<file path="config.mk">
export PLATFORM = asap7
export DESIGN_NAME = instr_encoder
export DESIGN_NICKNAME = d
export VERILOG_FILES = /design/src/rtl/riscv_pkg.sv /design/src/rtl/instr_encoder_pack.sv /design/src/rtl/instr_encoder.sv
export SDC_FILE = /design/constraint.sdc
export NUM_CORES = 1
export LEC_CHECK = 0
export ABC_AREA = 1
export ABC_CLOCK_PERIOD_IN_PS = 333
export BUFFER_PORTS_ARGS = -buffer_cell BUFx2_ASAP7_75t_R
export CAP_MARGIN = 5
export CORE_UTILIZATION = 48
export CORNER = TC
export CTS_CLUSTER_SIZE = 24
export DETAILED_ROUTE_END_ITERATION = 10
export PLACE_DENSITY = 0.79
export SLEW_MARGIN = 20
export SYNTH_ARGS = -nofsm -noshare
export SYNTH_HDL_FRONTEND = slang
export SYNTH_SLANG_ARGS = --single-unit
</file>
<file path="constraint.sdc">
# times in ps, capacitances in fF
create_clock -name clk -period 333 [get_ports clk]
set_clock_uncertainty 20 [all_clocks]
set_input_delay 49.95 -clock clk [delete_from_list [all_inputs] [get_ports clk]]
set_output_delay 49.95 -clock clk [all_outputs]
set_load 3 [all_outputs]
</file>
<file path="src/rtl/riscv_pkg.sv">
// riscv_pkg: RV32I opcodes, funct7 constants and instruction classes shared by the encoder and control unit
package riscv_pkg;
  localparam logic [6:0] OP_R     = 7'b0110011;
  localparam logic [6:0] OP_I     = 7'b0010011;
  localparam logic [6:0] OP_L     = 7'b0000011;
  localparam logic [6:0] OP_JALR  = 7'b1100111;
  localparam logic [6:0] OP_B     = 7'b1100011;
  localparam logic [6:0] OP_S     = 7'b0100011;
  localparam logic [6:0] OP_JAL   = 7'b1101111;
  localparam logic [6:0] OP_LUI   = 7'b0110111;
  localparam logic [6:0] OP_AUIPC = 7'b0010111;
  localparam logic [6:0] F7_BASE  = 7'b0000000;
  localparam logic [6:0] F7_ALT   = 7'b0100000;
  typedef enum logic [3:0] {
    CLS_R, CLS_I, CLS_L, CLS_JALR, CLS_B, CLS_S, CLS_JAL, CLS_LUI, CLS_AUIPC
  } instr_class_t;
  // true when v is representable as a bits-wide two's-complement value
  function automatic logic fits_signed(input logic [31:0] v, input int unsigned bits);
    logic [31:0] s;
    s = 32'($signed(v) >>> (bits - 1));
    return s == '0 || s == '1;
  endfunction
endpackage

</file>
<file path="src/rtl/instr_encoder_pack.sv">
// instr_pack: combinational RV32I field packer and immediate/funct3 legality check
// Ports: cls/funct3/alt/rd/rs1/rs2/imm decoded fields in; inst packed word, illegal flag out.
module instr_pack
  import riscv_pkg::*;
(
  input  logic [3:0]  cls,
  input  logic [2:0]  funct3,
  input  logic        alt,
  input  logic [4:0]  rd,
  input  logic [4:0]  rs1,
  input  logic [4:0]  rs2,
  input  logic [31:0] imm,
  output logic [31:0] inst,
  output logic        illegal
);
  logic shift;
  assign shift = funct3 == 3'b001 || funct3 == 3'b101;
  always_comb begin
    inst = '0;
    illegal = 1'b0;
    case (cls)
      CLS_R: inst = {alt ? F7_ALT : F7_BASE, rs2, rs1, funct3, rd, OP_R};
      CLS_I: begin
        // only SRAI takes the alternate funct7; SLLI always uses the base pattern
        inst = shift ? {(alt && funct3 == 3'b101) ? F7_ALT : F7_BASE, imm[4:0], rs1, funct3, rd, OP_I}
                     : {imm[11:0], rs1, funct3, rd, OP_I};
        illegal = shift ? imm[31:5] != '0 : !fits_signed(imm, 12);
      end
      CLS_L: begin
        inst = {imm[11:0], rs1, funct3, rd, OP_L};
        illegal = !fits_signed(imm, 12) || !(funct3 inside {3'b000, 3'b001, 3'b010, 3'b100, 3'b101});
      end
      CLS_JALR: begin
        inst = {imm[11:0], rs1, 3'b000, rd, OP_JALR};
        illegal = !fits_signed(imm, 12);
      end
      CLS_S: begin
        inst = {imm[11:5], rs2, rs1, funct3, imm[4:0], OP_S};
        illegal = !fits_signed(imm, 12) || funct3 > 3'b010;
      end
      CLS_B: begin
        inst = {imm[12], imm[10:5], rs2, rs1, funct3, imm[4:1], imm[11], OP_B};
        illegal = !fits_signed(imm, 13) || imm[0] || funct3 inside {3'b010, 3'b011};
      end
      CLS_JAL: begin
        inst = {imm[20], imm[10:1], imm[11], imm[19:12], rd, OP_JAL};
        illegal = !fits_signed(imm, 21) || imm[0];
      end
      CLS_LUI, CLS_AUIPC: begin
        inst = {imm[31:12], rd, cls == CLS_LUI ? OP_LUI : OP_AUIPC};
        illegal = imm[11:0] != '0;
      end
      default: illegal = 1'b1;
    endcase
  end
endmodule

</file>
<file path="src/rtl/instr_encoder.sv">
// instr_encoder: registers packed RV32I words with target byte addresses on a valid/ready stream
// Ports: clk/rst; in_* request stream with decoded fields; clr soft clear;
//        out_* word stream (inst, addr); err_valid pulse and saturating err_count.
module instr_encoder
  import riscv_pkg::*;
#(
  parameter logic [31:0] BASE_ADDR = 32'h0000_0000,
  parameter int          DEPTH     = 256
) (
  input  logic        clk,
  input  logic        rst,
  input  logic        in_valid,
  output logic        in_ready,
  input  logic [3:0]  in_class,
  input  logic [2:0]  in_funct3,
  input  logic        in_alt,
  input  logic [4:0]  in_rd,
  input  logic [4:0]  in_rs1,
  input  logic [4:0]  in_rs2,
  input  logic [31:0] in_imm,
  input  logic        clr,
  output logic        out_valid,
  input  logic        out_ready,
  output logic [31:0] out_inst,
  output logic [31:0] out_addr,
  output logic        err_valid,
  output logic [7:0]  err_count
);
  localparam int AW = $clog2(DEPTH);
  logic [AW-1:0] addr_q;
  logic [31:0]   inst;
  logic          illegal, accept, emit;
  instr_pack u_pack (
    .cls(in_class), .funct3(in_funct3), .alt(in_alt), .rd(in_rd), .rs1(in_rs1),
    .rs2(in_rs2), .imm(in_imm), .inst(inst), .illegal(illegal)
  );
  assign in_ready = !out_valid || out_ready;
  assign accept   = in_valid && in_ready;
  assign emit     = out_valid && out_ready;
  // DEPTH is a power of two, so the index wraps to zero by overflow
  assign out_addr = BASE_ADDR + 32'({addr_q, 2'b00});
  always_ff @(posedge clk) begin
    if (rst || clr) begin
      out_valid <= 1'b0;
      out_inst  <= '0;
      addr_q    <= '0;
      err_valid <= 1'b0;
      err_count <= '0;
    end else begin
      out_valid <= (accept && !illegal) || (out_valid && !out_ready);
      if (accept && !illegal) out_inst <= inst;
      if (emit) addr_q <= addr_q + AW'(1);
      err_valid <= accept && illegal;
      if (accept && illegal && err_count != 8'hFF) err_count <= err_count + 8'd1;
    end
  end
endmodule

</file>
Yosys cells after proc, flatten, opt, wreduce, memory -nomap -nowiden
Cells that the tools add are included.

Add/subtract/negate cells: 2. Multiplexer cells: 7. Reduce and logical (&&, ||, !) cells: 36. Order comparisons: 1. Eq/ne operators: 17.

Operators with widths (count): $pmux 32 s8 (1); $eq 32x32->1 const B (3); $logic_not 32->1 (3); $mux 32 (1); $reduce_bool 27->1 (1); $mux 6 (3); $add 8x1->8 const B (2); $eq 4x3->1 const B (4); $logic_or 1x1->1 (12); $reduce_bool 12->1 (1); $eq 4x2->1 const B (2); $ne 8x8->1 const B (1); $pmux 1 s8 (1); $logic_and 1x1->1 (7); $logic_not 1->1 (7); $eq 3x2->1 const B (2); $eq 3x3->1 const B (2); $reduce_bool 5->1 (1); $eq 4x1->1 const B (1); $eq 4x4->1 const B (1); $logic_not 4->1 (1); $eq 3x1->1 const B (1); $gt 3x2->1 const B (1); $logic_not 3->1 (1); other kinds (3) (3).

Input bits: 60. Register bits after elaboration: 50.

Depth between registers and ports, before layout
Gate-level depths: netlist of run 1.

Depth in word-level cells: 9. Depth in mapped cells: 14. Mapped depth without buffers: 13.

Modules after synthesis
From an unflattened synthesis of run 1, not the netlist that was laid out.

Cell total of the unflattened synthesis: 483. Area total of the unflattened synthesis: 53.756 µm².

Modules (own cells, without submodules): instr_encoder (cells each 296, seq. area each 14.580 µm², instances 1, area an instance 36.246 µm²); instr_pack (cells each 187, seq. area each 0.000 µm², instances 1, area an instance 17.511 µm²).

Least setup slack after synthesis of run 1
OpenSTA, ideal clock, no wires.

Path kind: input-to-reg. Start point: in in_imm[24]. End point: reg out_inst[30]. Slack: 0.1 ps. Arrival time: 292.4 ps. Cell stages on the path: 14. Cell sequence: NAND2x1 NOR2x1 NAND2x2 NOR2x2 NAND2x2 NAND2x2 AOI21x1 NOR2x2 NAND2x2 NOR2x2 NAND2x2 BUFx6f OAI21x1 NOR2x2.

Cells in the longest elaborated chain, start to end: 8.

Ends and longest elaborated chain: start, declared (line instr_encoder.sv:20) `input logic [31:0] in_imm,`; $eq 32x32->1 or $logic_not 32->1 (tied branches) (line riscv_pkg.sv:21) `return s == '0 || s == '1;`; $logic_or 1x1->1 (line riscv_pkg.sv:21); $logic_not 1->1 (line instr_encoder_pack.sv:43) `illegal = !fits_signed(imm, 13) || imm[0] || funct3 inside {3'b010, 3'b011};`; $logic_or 1x1->1 (2 in series) (line instr_encoder_pack.sv:43); $pmux 1 s8 * (line instr_encoder_pack.sv:21) `case (cls)`; $logic_not 1->1 * (line instr_encoder.sv:51) `if (accept && !illegal) out_inst <= inst;`; $logic_and 1x1->1 * (line instr_encoder.sv:51); end signal, assigned (line instr_encoder.sv:51); end, declared (line instr_encoder.sv:24) `output logic [31:0] out_inst,`.

Every way passes the cells marked *; elsewhere a longest branch is shown, timed or not. A chain may end at the register's enable or synchronous reset.

Worst setup path in the final report of run 1
Start point: reg err_count[1]. End point: reg err_count[0].

Cells in the longest elaborated chain, start to end: 2.

Ends and longest elaborated chain: start, declared (line instr_encoder.sv:27) `output logic [7:0] err_count`; start signal, assigned (line instr_encoder.sv:54) `if (accept && illegal && err_count != 8'hFF) err_count <= err_count + 8'd1;`; $ne 8x8->1 (line instr_encoder.sv:54); $logic_and 1x1->1 (line instr_encoder.sv:54).

No other way between the ends.

==> results.py, run 1 <==
metrics = {
    "sta": {
        "rsz0062_at_grt": "no",
        "fin_ws_ps": 24.4,
        "timing.hold.ws_ps": 11.5,
        "fin_crit_ps": 309,
        "hold_viol_final": 0,
        "max_freq_mhz": 3240,
        "maxSlewHeadroom_pct": 61.6,
        "setup_violations": 0,
        "post-route-period-util_pct": 92.7,
        "tightest_slew_ps": 123,
        "slew_violations": 0,
        "fin_tns_setup_ps": 0,
    },
    "cts": {
        "cts_buffers": 5,
        "post_cts_resized": 0,
        "clock_path_buffers": 2,
        "clk_pin_slew_worst_paths_ps": 28,
        "clock_latency_ps": 58,
        "root_buffer": "BUFx4",
        "cts_tree": "built",
        "cts_num_sinks": 49,
        "htreeDepth": 2,
    },
    "route": {
        "drcViolationCount": 0,
        "drt-total-wl_um": 1160,
        "firstDrtPassIters": 4,
        "via_count": 4312,
        "drt_iter0_markers": 72,
        "viasPerCell": 6.15,
        "ant_nets": 0,
        "post_drt_wl_per_cell_um": 1.65,
    },
    "synthesis": {
        "synth_common_cells": "82 x INVx1, 49 x DFFHQNx1, 39 x NOR2x1, 39 x OAI21x1, 37 x NOR2x2",
        "synth_area_leaders": "DFFHQNx1 26%, NOR2x2 9.6%, OAI21x1 8.1%, AND2x4 7.3%, INVx1 6.4%",
        "avgSynthCellArea_um2": 0.118,
        "ys.warnings.count": 1,
        "synth_top_area_cell": "DFFHQNx1",
        "syn_inst": 474,
        "synth_area_um2": 56.0,
        "ys_async_sr_fraction_pct": 0,
        "yosysSeqAreaShare_pct": 25.5,
        "ys_seq_elements": 49,
        "synth_ff_type": "DFFHQNx1",
        "synth_top_area_share_pct": 25.5,
        "yosysMostFrequentCell": "INVx1",
        "synth.distinct_cells": 32,
    },
    "setup_path": {
        "slowest_stage": "DFFHQNx1",
        "path_max_fanout": 8,
        "worst_setup_path_end_kind": "register",
        "critPathKind": "reg -> reg",
        "path_buf_inv": 1,
        "path_cells": "NOR2x1, AND3x1, AND3x1, AND2x2, NAND2x1, INVx1, OAI21x1, AOI21x1",
        "crit_family": "simple AND/OR/NAND/NOR gates",
        "crit_path_frequent_cell": "AND3x1",
        "cp_data_required_time_ps": 359,
        "slowest_delay_ps": 66,
        "arrival_ps": 335,
        "cp-start-kind": "register",
    },
    "floorplan": {
        "start_util_pct": 49.5,
        "dieArea_um2": 164,
        "die_y_um": 12.8,
        "core_um2": 113,
        "boundaryPins": 135,
        "fp.dieW_um": 12.8,
        "num_rows": 39,
    },
    "finish": {
        "num-nets-final": 682,
        "n_antenna_cell": 0,
        "final_cells": 701,
        "final_cell_area_um2": 69.8,
        "final_core_util_pct": 61.7,
        "syn_to_final_growth_pct": 24.8,
        "drive_gt1_share_pct": 43.5,
    },
    "hold_path": {
        "hp-class": "in -> reg",
    },
    "pwr": {
        "power_uw": 450,
        "ir_worst_vdd_mv": 3.93,
        "p_per_area_nw_per_um2": 6450,
        "p_leak_nw": 64.5,
    },
    "placement": {
        "gp_congestion": 0.559,
        "dp.cells": 692,
        "place.port_buffers": 110,
        "dp_hpwl_um": 993,
        "placed_cell_area_um2": 68.6,
        "place_ws_ps": -34.0,
    },
    "grt": {
        "first_global_vias": 4354,
        "gr-total-overflow": 0,
        "grt_usage_pct": 8.74,
        "grt_pass1_wl_um": 1920,
        "grt_max_degree": 38,
    },
    "run_status": {
        "outcome": "complete, no violations",
    },
    "job": {
        "drv_cap": 0,
    },
}
## power by group
group          switching (mW)  total [mW]  internal, mW
logic                  0.0791       0.145        0.0659
registers             0.00308       0.183         0.180
clock network          0.0589       0.123        0.0639
total                   0.141       0.450         0.309
## cells in the final DEF (no fill, tap or decap), types with 2 or more instances in the layout
cell type  synthesis  routed
NAND3x1            6       6
AND2x4            28      28
OA21x2             4       4
AO32x1             8       8
NAND2x2            7       7
NOR3x1             2       2
INVx2              4       4
INVx3              1       2
BUFx6f             8       5
AND2x2            18      18
BUFx3              1      40
NAND2x1           30      30
NOR2x1            39      39
OR3x1              3       3
TIELOx1            1      24
BUFx4              0       5
OR4x1              2       2
XOR2x2             3       3
AO221x1           10      10
DFFHQNx1          49      49
AO21x1            12      12
OAI21x1           39      39
BUFx2             31     111
AOI21x1           18      18
BUFx24             0       2
NOR2x2            37      37
AND3x1            15      15
AO22x1            11      11
INVx1             82      82
## tightest hold or removal path, delay by kind of cell
| family | cells | cell delay (ps) |
|---|---|---|
| AOI/OAI and AO/OA | 2 | 33 |
| buffers and inverters | 1 | 15 |
| and+or+nand+nor | 1 | 9 |
## state kept, by name (all words and copies together) (netlist names)
register and cells:
addr_q 8, err_count 8, err_valid 1, out_inst 31
out_valid 1
## layer usage
layer / share of wire [%] / track usage, % / wire length [um] / vias up
M2: 37 / 19.5 / 429 / 2208
M6: 0 / 0 / 0 / 0
M3: 46 / 17.1 / 531 / 286
M5: 3.9 / 2.13 / 45 / 0
M4: 13 / 3.96 / 150 / 70
M7: 0 / 0 / 0 / -
M1: - / - / - / 1748
## path summary, 6_finish.rpt
path                 from  cells past startpoint            to  slack (ps)
min reg2reg  err_count[7]                      1  err_count[7]          33
min              in_rd[1]                      4   out_inst[8]          12
max          err_count[1]                      8  err_count[0]          24
max reg2reg  err_count[1]                      8  err_count[0]          24
## repair_timing
action | in CTS | in global routing
hold buffers | 1 | 0
setup buffers | 0 | 0
endpoints found under the hold margin | 1 | 0
## area by class of cell
class	count	area (um2)
Clock inverter	1	0.0729
Tie cell	24	1.05
Clock buffer	7	1.06
Timing Repair Buffer	158	13.0
Multi-Input combinational cell	296	34.1
Fill cell	633	43.3
Tap cell	78	2.27
Inverter	88	3.98
Sequential cell	49	14.3
## logic make-up after synthesis
family / synth area share (%)
compound gates: 21.6
xor+xnor: 0.860
buf+inv: 13.4
flops: 25.5
other cells: 0.0782
simple gates: 38.5
Note: power is estimated with default switching activity, not from simulation.
==> run 2, diff against run 1 <==
--- a/config.mk
+++ b/config.mk
@@ -5,11 +5,10 @@
 export SDC_FILE = /design/constraint.sdc
 export NUM_CORES = 1
 export LEC_CHECK = 0
-export ABC_AREA = 1
 export ABC_CLOCK_PERIOD_IN_PS = 333
 export BUFFER_PORTS_ARGS = -buffer_cell BUFx2_ASAP7_75t_R
 export CAP_MARGIN = 5
-export CORE_UTILIZATION = 48
+export CORE_UTILIZATION = 46
 export CORNER = TC
 export CTS_CLUSTER_SIZE = 24
 export DETAILED_ROUTE_END_ITERATION = 10
==> run 2 against run 1 <==
The run now ends with negative setup slack unresolved. Largest power group unchanged. Non-clock buffer count is 13 higher. Fmax shrank 12%. Worst hold slack worse by 9.1 ps. Register-to-register slack worse by 10 ps. Critical endpoint is now out_inst[14]. Cell count is 15% lower. Count of clock-buffer cells in the layout stayed put. Via count decreased by 6.0%. Sequential cell count unchanged.
==> results.py, run 2 <==
metrics = {
    "floorplan": {
        "dieArea_um2": 137,
        "num_rows": 35,
        "core_um2": 91.3,
        "die_y_um": 11.7,
        "start_util_pct": 47.4,
        "boundaryPins": 135,
        "fp.dieW_um": 11.7,
    },
    "placement": {
        "dp_hpwl_um": 919,
        "gp_congestion": 0.575,
        "placed_cell_area_um2": 56.1,
        "place.port_buffers": 110,
    },
    "pwr": {
        "p_leak_nw": 55.6,
        "p_comb_share_pct": 27.0,
        "p_sw_uw": 102,
        "power_uw": 352,
        "clockPowerShare_pct": 22.3,
        "internal_power_uw": 250,
        "p_per_area_nw_per_um2": 6060,
        "pwr-share-seq_pct": 50.6,
        "p_sw_share_pct": 29.0,
        "ir_worst_vdd_mv": 2.36,
    },
    "route": {
        "firstDrtPassIters": 4,
        "post_drt_wl_per_cell_um": 1.86,
        "drt_iter0_markers": 141,
        "drt-total-wl_um": 1110,
        "via_count": 4055,
        "drcViolationCount": 0,
        "ant_nets": 0,
        "viasPerCell": 6.79,
        "routed-wl-m4_um": 164,
        "m2Wirelength_um": 363,
        "routed-wl-m3_um": 511,
    },
    "cts": {
        "clock_path_buffers": 2,
        "cts_num_sinks": 49,
        "cts_tree": "built",
        "clk_pin_slew_worst_paths_ps": 44,
        "htreeDepth": 2,
        "root_buffer": "BUFx2",
        "cts_buffers": 5,
        "clock_latency_ps": 58,
    },
    "finish": {
        "layout_common_cells": "107 x BUFx2, 58 x BUFx3, 56 x INVx1, 49 x DFFHQNx1, 36 x OA211x2",
        "reg.largest.list": "out_inst: 31 flops, addr_q: 8 flops, err_count: 8 flops",
        "num-nets-final": 586,
        "largest_reg_flops": 31,
        "largest-register": "out_inst",
        "fillers": 521,
        "n_antenna_cell": 0,
        "final_cell_area_um2": 58.1,
        "final_core_util_pct": 63.6,
        "syn_to_final_growth_pct": 34.3,
        "final_common_cell": "BUFx2",
        "drive_gt1_share_pct": 50.5,
    },
    "grt": {
        "grt_pass1_wl_um": 1720,
        "gr-total-overflow": 0,
        "grt_usage_pct": 9.67,
        "first_global_vias": 3893,
        "grt_max_degree": 49,
    },
    "sta": {
        "slew_violations": 0,
        "hold_viol_final": 0,
        "fin_tns_setup_ps": -530,
        "maxSlewHeadroom_pct": 68.3,
        "rsz0062_at_grt": "yes",
        "fin_crit_ps": 353,
        "setup_violations": 35,
        "max_freq_mhz": 2840,
        "post-route-period-util_pct": 106,
        "timing.hold.ws_ps": 2.49,
        "tightest_slew_ps": 102,
        "fin_ws_ps": -19.7,
    },
    "synthesis": {
        "ys.warnings.count": 1,
        "yosysSeqAreaShare_pct": 33.0,
        "ys_async_sr_fraction_pct": 0,
        "yosysMostFrequentCell": "INVx1",
        "ys_seq_elements": 49,
        "syn_inst": 368,
        "synth_area_um2": 43.3,
        "avgSynthCellArea_um2": 0.118,
        "synth_ff_type": "DFFHQNx1",
        "synth_area_leaders": "DFFHQNx1 33%, OA211x2 9.4%, BUFx2 6.9%, AO221x1 6.1%, INVx1 5.7%",
        "synth.distinct_cells": 30,
        "synth_top_area_cell": "DFFHQNx1",
        "synth_top_area_share_pct": 33.0,
        "synth_common_cells": "56 x INVx1, 49 x DFFHQNx1, 41 x BUFx2",
    },
    "setup_path": {
        "arrival_ps": 388,
        "worst_setup_path_end_kind": "register",
        "path_max_fanout": 13,
        "cp_data_required_time_ps": 368,
        "critPathKind": "in -> reg",
        "cp-start-kind": "input port",
    },
    "run_status": {
        "violations": "negative setup slack",
        "outcome": "finished, violations left",
    },
    "job": {
        "drv_cap": 0,
    },
    "hold_path": {
        "hp-class": "in -> reg",
    },
}
[run 2: worst paths after layout]
check                             startpoint      endpoint  slack (ps)  depth (start not counted)
worst max register to register  err_count[0]  err_count[4]          14                          8
worst max-delay path              in_imm[20]  out_inst[14]         -20                         10
worst min-delay path               out_ready     addr_q[0]           2                          3
worst min register to register  err_count[7]  err_count[7]          36                          1
[run 2: logic make-up after synthesis]
family,share of synthesized area [%]
flops,33.0
compound gates,28.4
xor+xnor,0.741
buf+inv,13.6
other cells,0.101
simple gates,24.1
[run 2: stage by stage]
stage                     setup WS, ps  std cells
after floorplan                  -74.6        391
after global placement           -83.8        583
after detailed placement         -87.6        583
after CTS                        -18.9        596
after global routing             -22.2        597
final                            -19.7        597
[run 2: critical path, cell delays in order]
cell	delay, ps
BUFx3	16
OR4x1	37
OR3x1	36
OR4x1	35
OA211x2	35
OR5x1	43
OR3x2	42
BUFx6f	25
AO221x1	31
OA211x2	35
[run 2: power groups by stage]
stage | clock (mW) | sequential [mW] | combinational [mW]
floorplan | 0 | 0.186 | 0.0577
global placement | 0 | 0.186 | 0.0888
detailed placement | 0 | 0.186 | 0.0894
CTS | 0.0791 | 0.178 | 0.0931
global route | 0.0841 | 0.178 | 0.0991
finish | 0.0787 | 0.178 | 0.0952
[run 2: layer usage]
layer  track usage (%)  part of all wire, %
M2                20.6                   33
M6                   0                    0
M7                   0                    0
M3                19.4                   46
M4                3.53                   15
M5                3.62                  6.2
[run 2: area by class of cell]
type | instances | area [um2] | area share, %
Sequential cell | 49 | 14.3 | 24.6
Clock buffer | 7 | 0.554 | 0.954
Inverter | 56 | 2.45 | 4.22
Tap cell | 70 | 2.04 | 3.51
Multi-Input combinational cell | 219 | 23.4 | 40.3
Clock inverter | 1 | 0.0729 | 0.126
Timing Repair Buffer | 171 | 14.2 | 24.5
Tie cell | 24 | 1.05 | 1.81
[run 2: repair_timing]
item | 4_1_cts | 5_1_grt
endpoints found under the hold margin | 2 | 0
gates cloned | 1 | 1
endpoints found under the setup margin | 37 | 38
resized for setup | 19 | 7
setup buffers | 2 | 0
hold buffers | 2 | 0
pin swaps | 4 | 6
==> run 3, diff against run 2 <==
--- a/config.mk
+++ b/config.mk
@@ -12,6 +12,7 @@
 export CORNER = TC
 export CTS_CLUSTER_SIZE = 24
 export DETAILED_ROUTE_END_ITERATION = 10
+export MAX_ROUTING_LAYER = M5
 export PLACE_DENSITY = 0.79
 export SLEW_MARGIN = 20
 export SYNTH_ARGS = -nofsm -noshare
==> run 3 against run 2 <==
The run still ends with negative setup slack unresolved. Via count is 3.2% lower. Sequential share of layout area hardly changed. Total power increased by 5.0%. Clock power rose by 24%. Design area is 0.10% lower. Core utilization down 0.064 points. Cell count stayed put. First-iteration DRC count down 4.3%. Non-clock buffer count stayed put. Highest routed layer unchanged.
==> results.py, run 3 (same netlist as run 2, synthesis figures left out) <==
metrics = {
    "run_status": {
        "outcome": "finished, violations left",
        "violations": "negative setup slack",
    },
    "cts": {
        "clock_path_buffers": 2,
        "cts_tree": "built",
        "cts_num_sinks": 49,
        "cts_buffers": 5,
        "clock_latency_ps": 57,
        "htreeDepth": 2,
        "clk_pin_slew_worst_paths_ps": 42,
        "root_buffer": "BUFx2",
    },
    "finish": {
        "drive_gt1_share_pct": 50.1,
        "largest-register": "out_inst",
        "final_common_cell": "BUFx2",
        "fillers": 536,
        "layout_common_cells": "107 x BUFx2, 60 x BUFx3, 56 x INVx1, 49 x DFFHQNx1, 36 x OA211x2",
        "final_cells": 597,
        "multi_input_area_um2": 23.2,
        "regArea_um2": 14.3,
        "largest_reg_flops": 31,
        "syn_to_final_growth_pct": 34.1,
        "reg.largest.list": "out_inst: 31 flops, addr_q: 8 flops, err_count: 8 flops",
        "n_antenna_cell": 0,
        "num-nets-final": 586,
        "final_cell_area_um2": 58.0,
    },
    "setup_path": {
        "critical_path_depth": 10,
        "cp-start-kind": "input port",
        "slowest_stage": "OR5x1",
        "r2r-end": "err_count[4]",
        "cp_data_required_time_ps": 368,
        "worst_setup_path_end_kind": "register",
        "path_cells": "BUFx12f, OR4x1, OR3x1, OR4x1, OA211x2, OR5x1, OR3x2, BUFx6f, AO221x1, OA211x2",
        "arrival_ps": 387,
        "cp-endpoint": "out_inst[11]",
        "worst-r2r-setup-slack_ps": 15,
        "crit_family": "simple AND/OR/NAND/NOR gates",
        "r2r_cells": 8,
        "slowest_delay_ps": 42,
        "path_buf_inv": 2,
        "r2r-start": "err_count[1]",
        "crit_start": "in_imm[26]",
        "path_max_fanout": 12,
        "critPathKind": "in -> reg",
    },
    "sta": {
        "setup_violations": 36,
        "fin_crit_ps": 352,
        "max_freq_mhz": 2840,
        "hold_viol_final": 0,
        "fin_ws_ps": -19.0,
        "rsz0062_at_grt": "yes",
        "tightest_slew_ps": 103,
        "post-route-period-util_pct": 106,
        "maxSlewHeadroom_pct": 67.8,
        "slew_violations": 0,
        "timing.hold.ws_ps": 4.70,
    },
    "route": {
        "via_count": 3924,
        "ant_nets": 0,
        "drcViolationCount": 0,
        "drt_iter0_markers": 135,
        "drt-total-wl_um": 1100,
        "post_drt_wl_per_cell_um": 1.84,
        "viasPerCell": 6.57,
        "firstDrtPassIters": 4,
    },
    "placement": {
        "dp.cells": 585,
        "gp_congestion": 0.601,
        "dp_hpwl_um": 919,
        "place.port_buffers": 110,
        "placed_cell_area_um2": 56.3,
        "place_ws_ps": -86.4,
    },
    "floorplan": {
        "boundaryPins": 135,
        "core_um2": 91.3,
        "dieArea_um2": 137,
        "die_y_um": 11.7,
        "start_util_pct": 47.4,
        "num_rows": 35,
        "fp.dieW_um": 11.7,
    },
    "pwr": {
        "p_sw_share_pct": 27.4,
        "p_leak_nw": 55.6,
        "p_per_area_nw_per_um2": 6370,
        "internal_power_uw": 268,
        "p_comb_share_pct": 25.4,
        "pwr-share-seq_pct": 48.2,
        "power_uw": 369,
        "ir_worst_vdd_mv": 2.06,
        "p_sw_uw": 101,
        "clockPowerShare_pct": 26.4,
    },
    "grt": {
        "first_global_vias": 3829,
        "gr-total-overflow": 0,
        "grt_max_degree": 49,
        "grt_usage_pct": 12.5,
        "grt_pass1_wl_um": 1730,
    },
    "job": {
        "drv_cap": 0,
    },
    "hold_path": {
        "worstHoldPathCells": 3,
        "hp-class": "in -> reg",
    },
}
[run 3: cell types whose count changed in the layout (fill, tap and decap cells not counted)]
| cell | before | now |
|---|---|---|
| BUFx10 | 0 | 2 |
| BUFx3 | 58 | 60 |
| BUFx4f | 4 | 2 |
| BUFx6f | 8 | 7 |
| INVx3 | 1 | 0 |
| NOR2x1 | 6 | 7 |
| NOR2x2 | 1 | 0 |
| NOR3x1 | 0 | 1 |
| NOR3x2 | 1 | 0 |
[run 3: through the flow]
step	setup TNS, ps	util, %
after detailed placement	-3192	61.7
after CTS	-455	63.4
after floorplan	-2516	-
after global placement	-3084	61.7
after global routing	-646	63.5
final	-510	63.5
[run 3: cell type report]
cell class              count  share of cell area [%]
multi-input cells         219                    40.0
flip-flops and latches     49                    24.6
repair buffers            171                    24.3
inverters                  56                    4.22
well taps                  70                    3.52
tie cells                  24                    1.81
clock buffers               8                    1.46
[run 3: metal layers]
metal	wire (um)	track usage, %
M3	508	19.3
M4	128	2.91
M2	388	21.3
M5	71	3.29
M6	0	-
M7	0	-
[run 3: how the worst min path moves through the flow]
stage,startpoint,end,slack [ps]
after floorplan,err_count[7],err_count[7],35
after global placement,err_count[7],err_count[7],37
after detailed placement,err_count[7],err_count[7],37
after CTS,rst,err_count[7],0.4
after global routing,out_ready,out_valid,2
final,out_ready,out_valid,5
[run 3: worst min-delay path: stages]
cell     delay, ps
BUFx2           15
OR2x2           23
AOI21x1         12
[run 3: repair_timing]
action	in CTS	in global routing
resized for setup	20	0
hold buffers	1	1
pin swaps	5	3
endpoints found under the hold margin	1	1
endpoints found under the setup margin	37	38
cloned	1	0
setup buffers	1	0
[run 3: power by group through the flow]
stage / logic [mW] / clock network [mW] / registers, mW
after detailed placement: 0.0900 / 0 / 0.186
final: 0.0938 / 0.0976 / 0.178
after CTS: 0.0933 / 0.0978 / 0.178
after floorplan: 0.0577 / 0 / 0.186
after global routing: 0.0978 / 0.103 / 0.178
after global placement: 0.0895 / 0 / 0.186
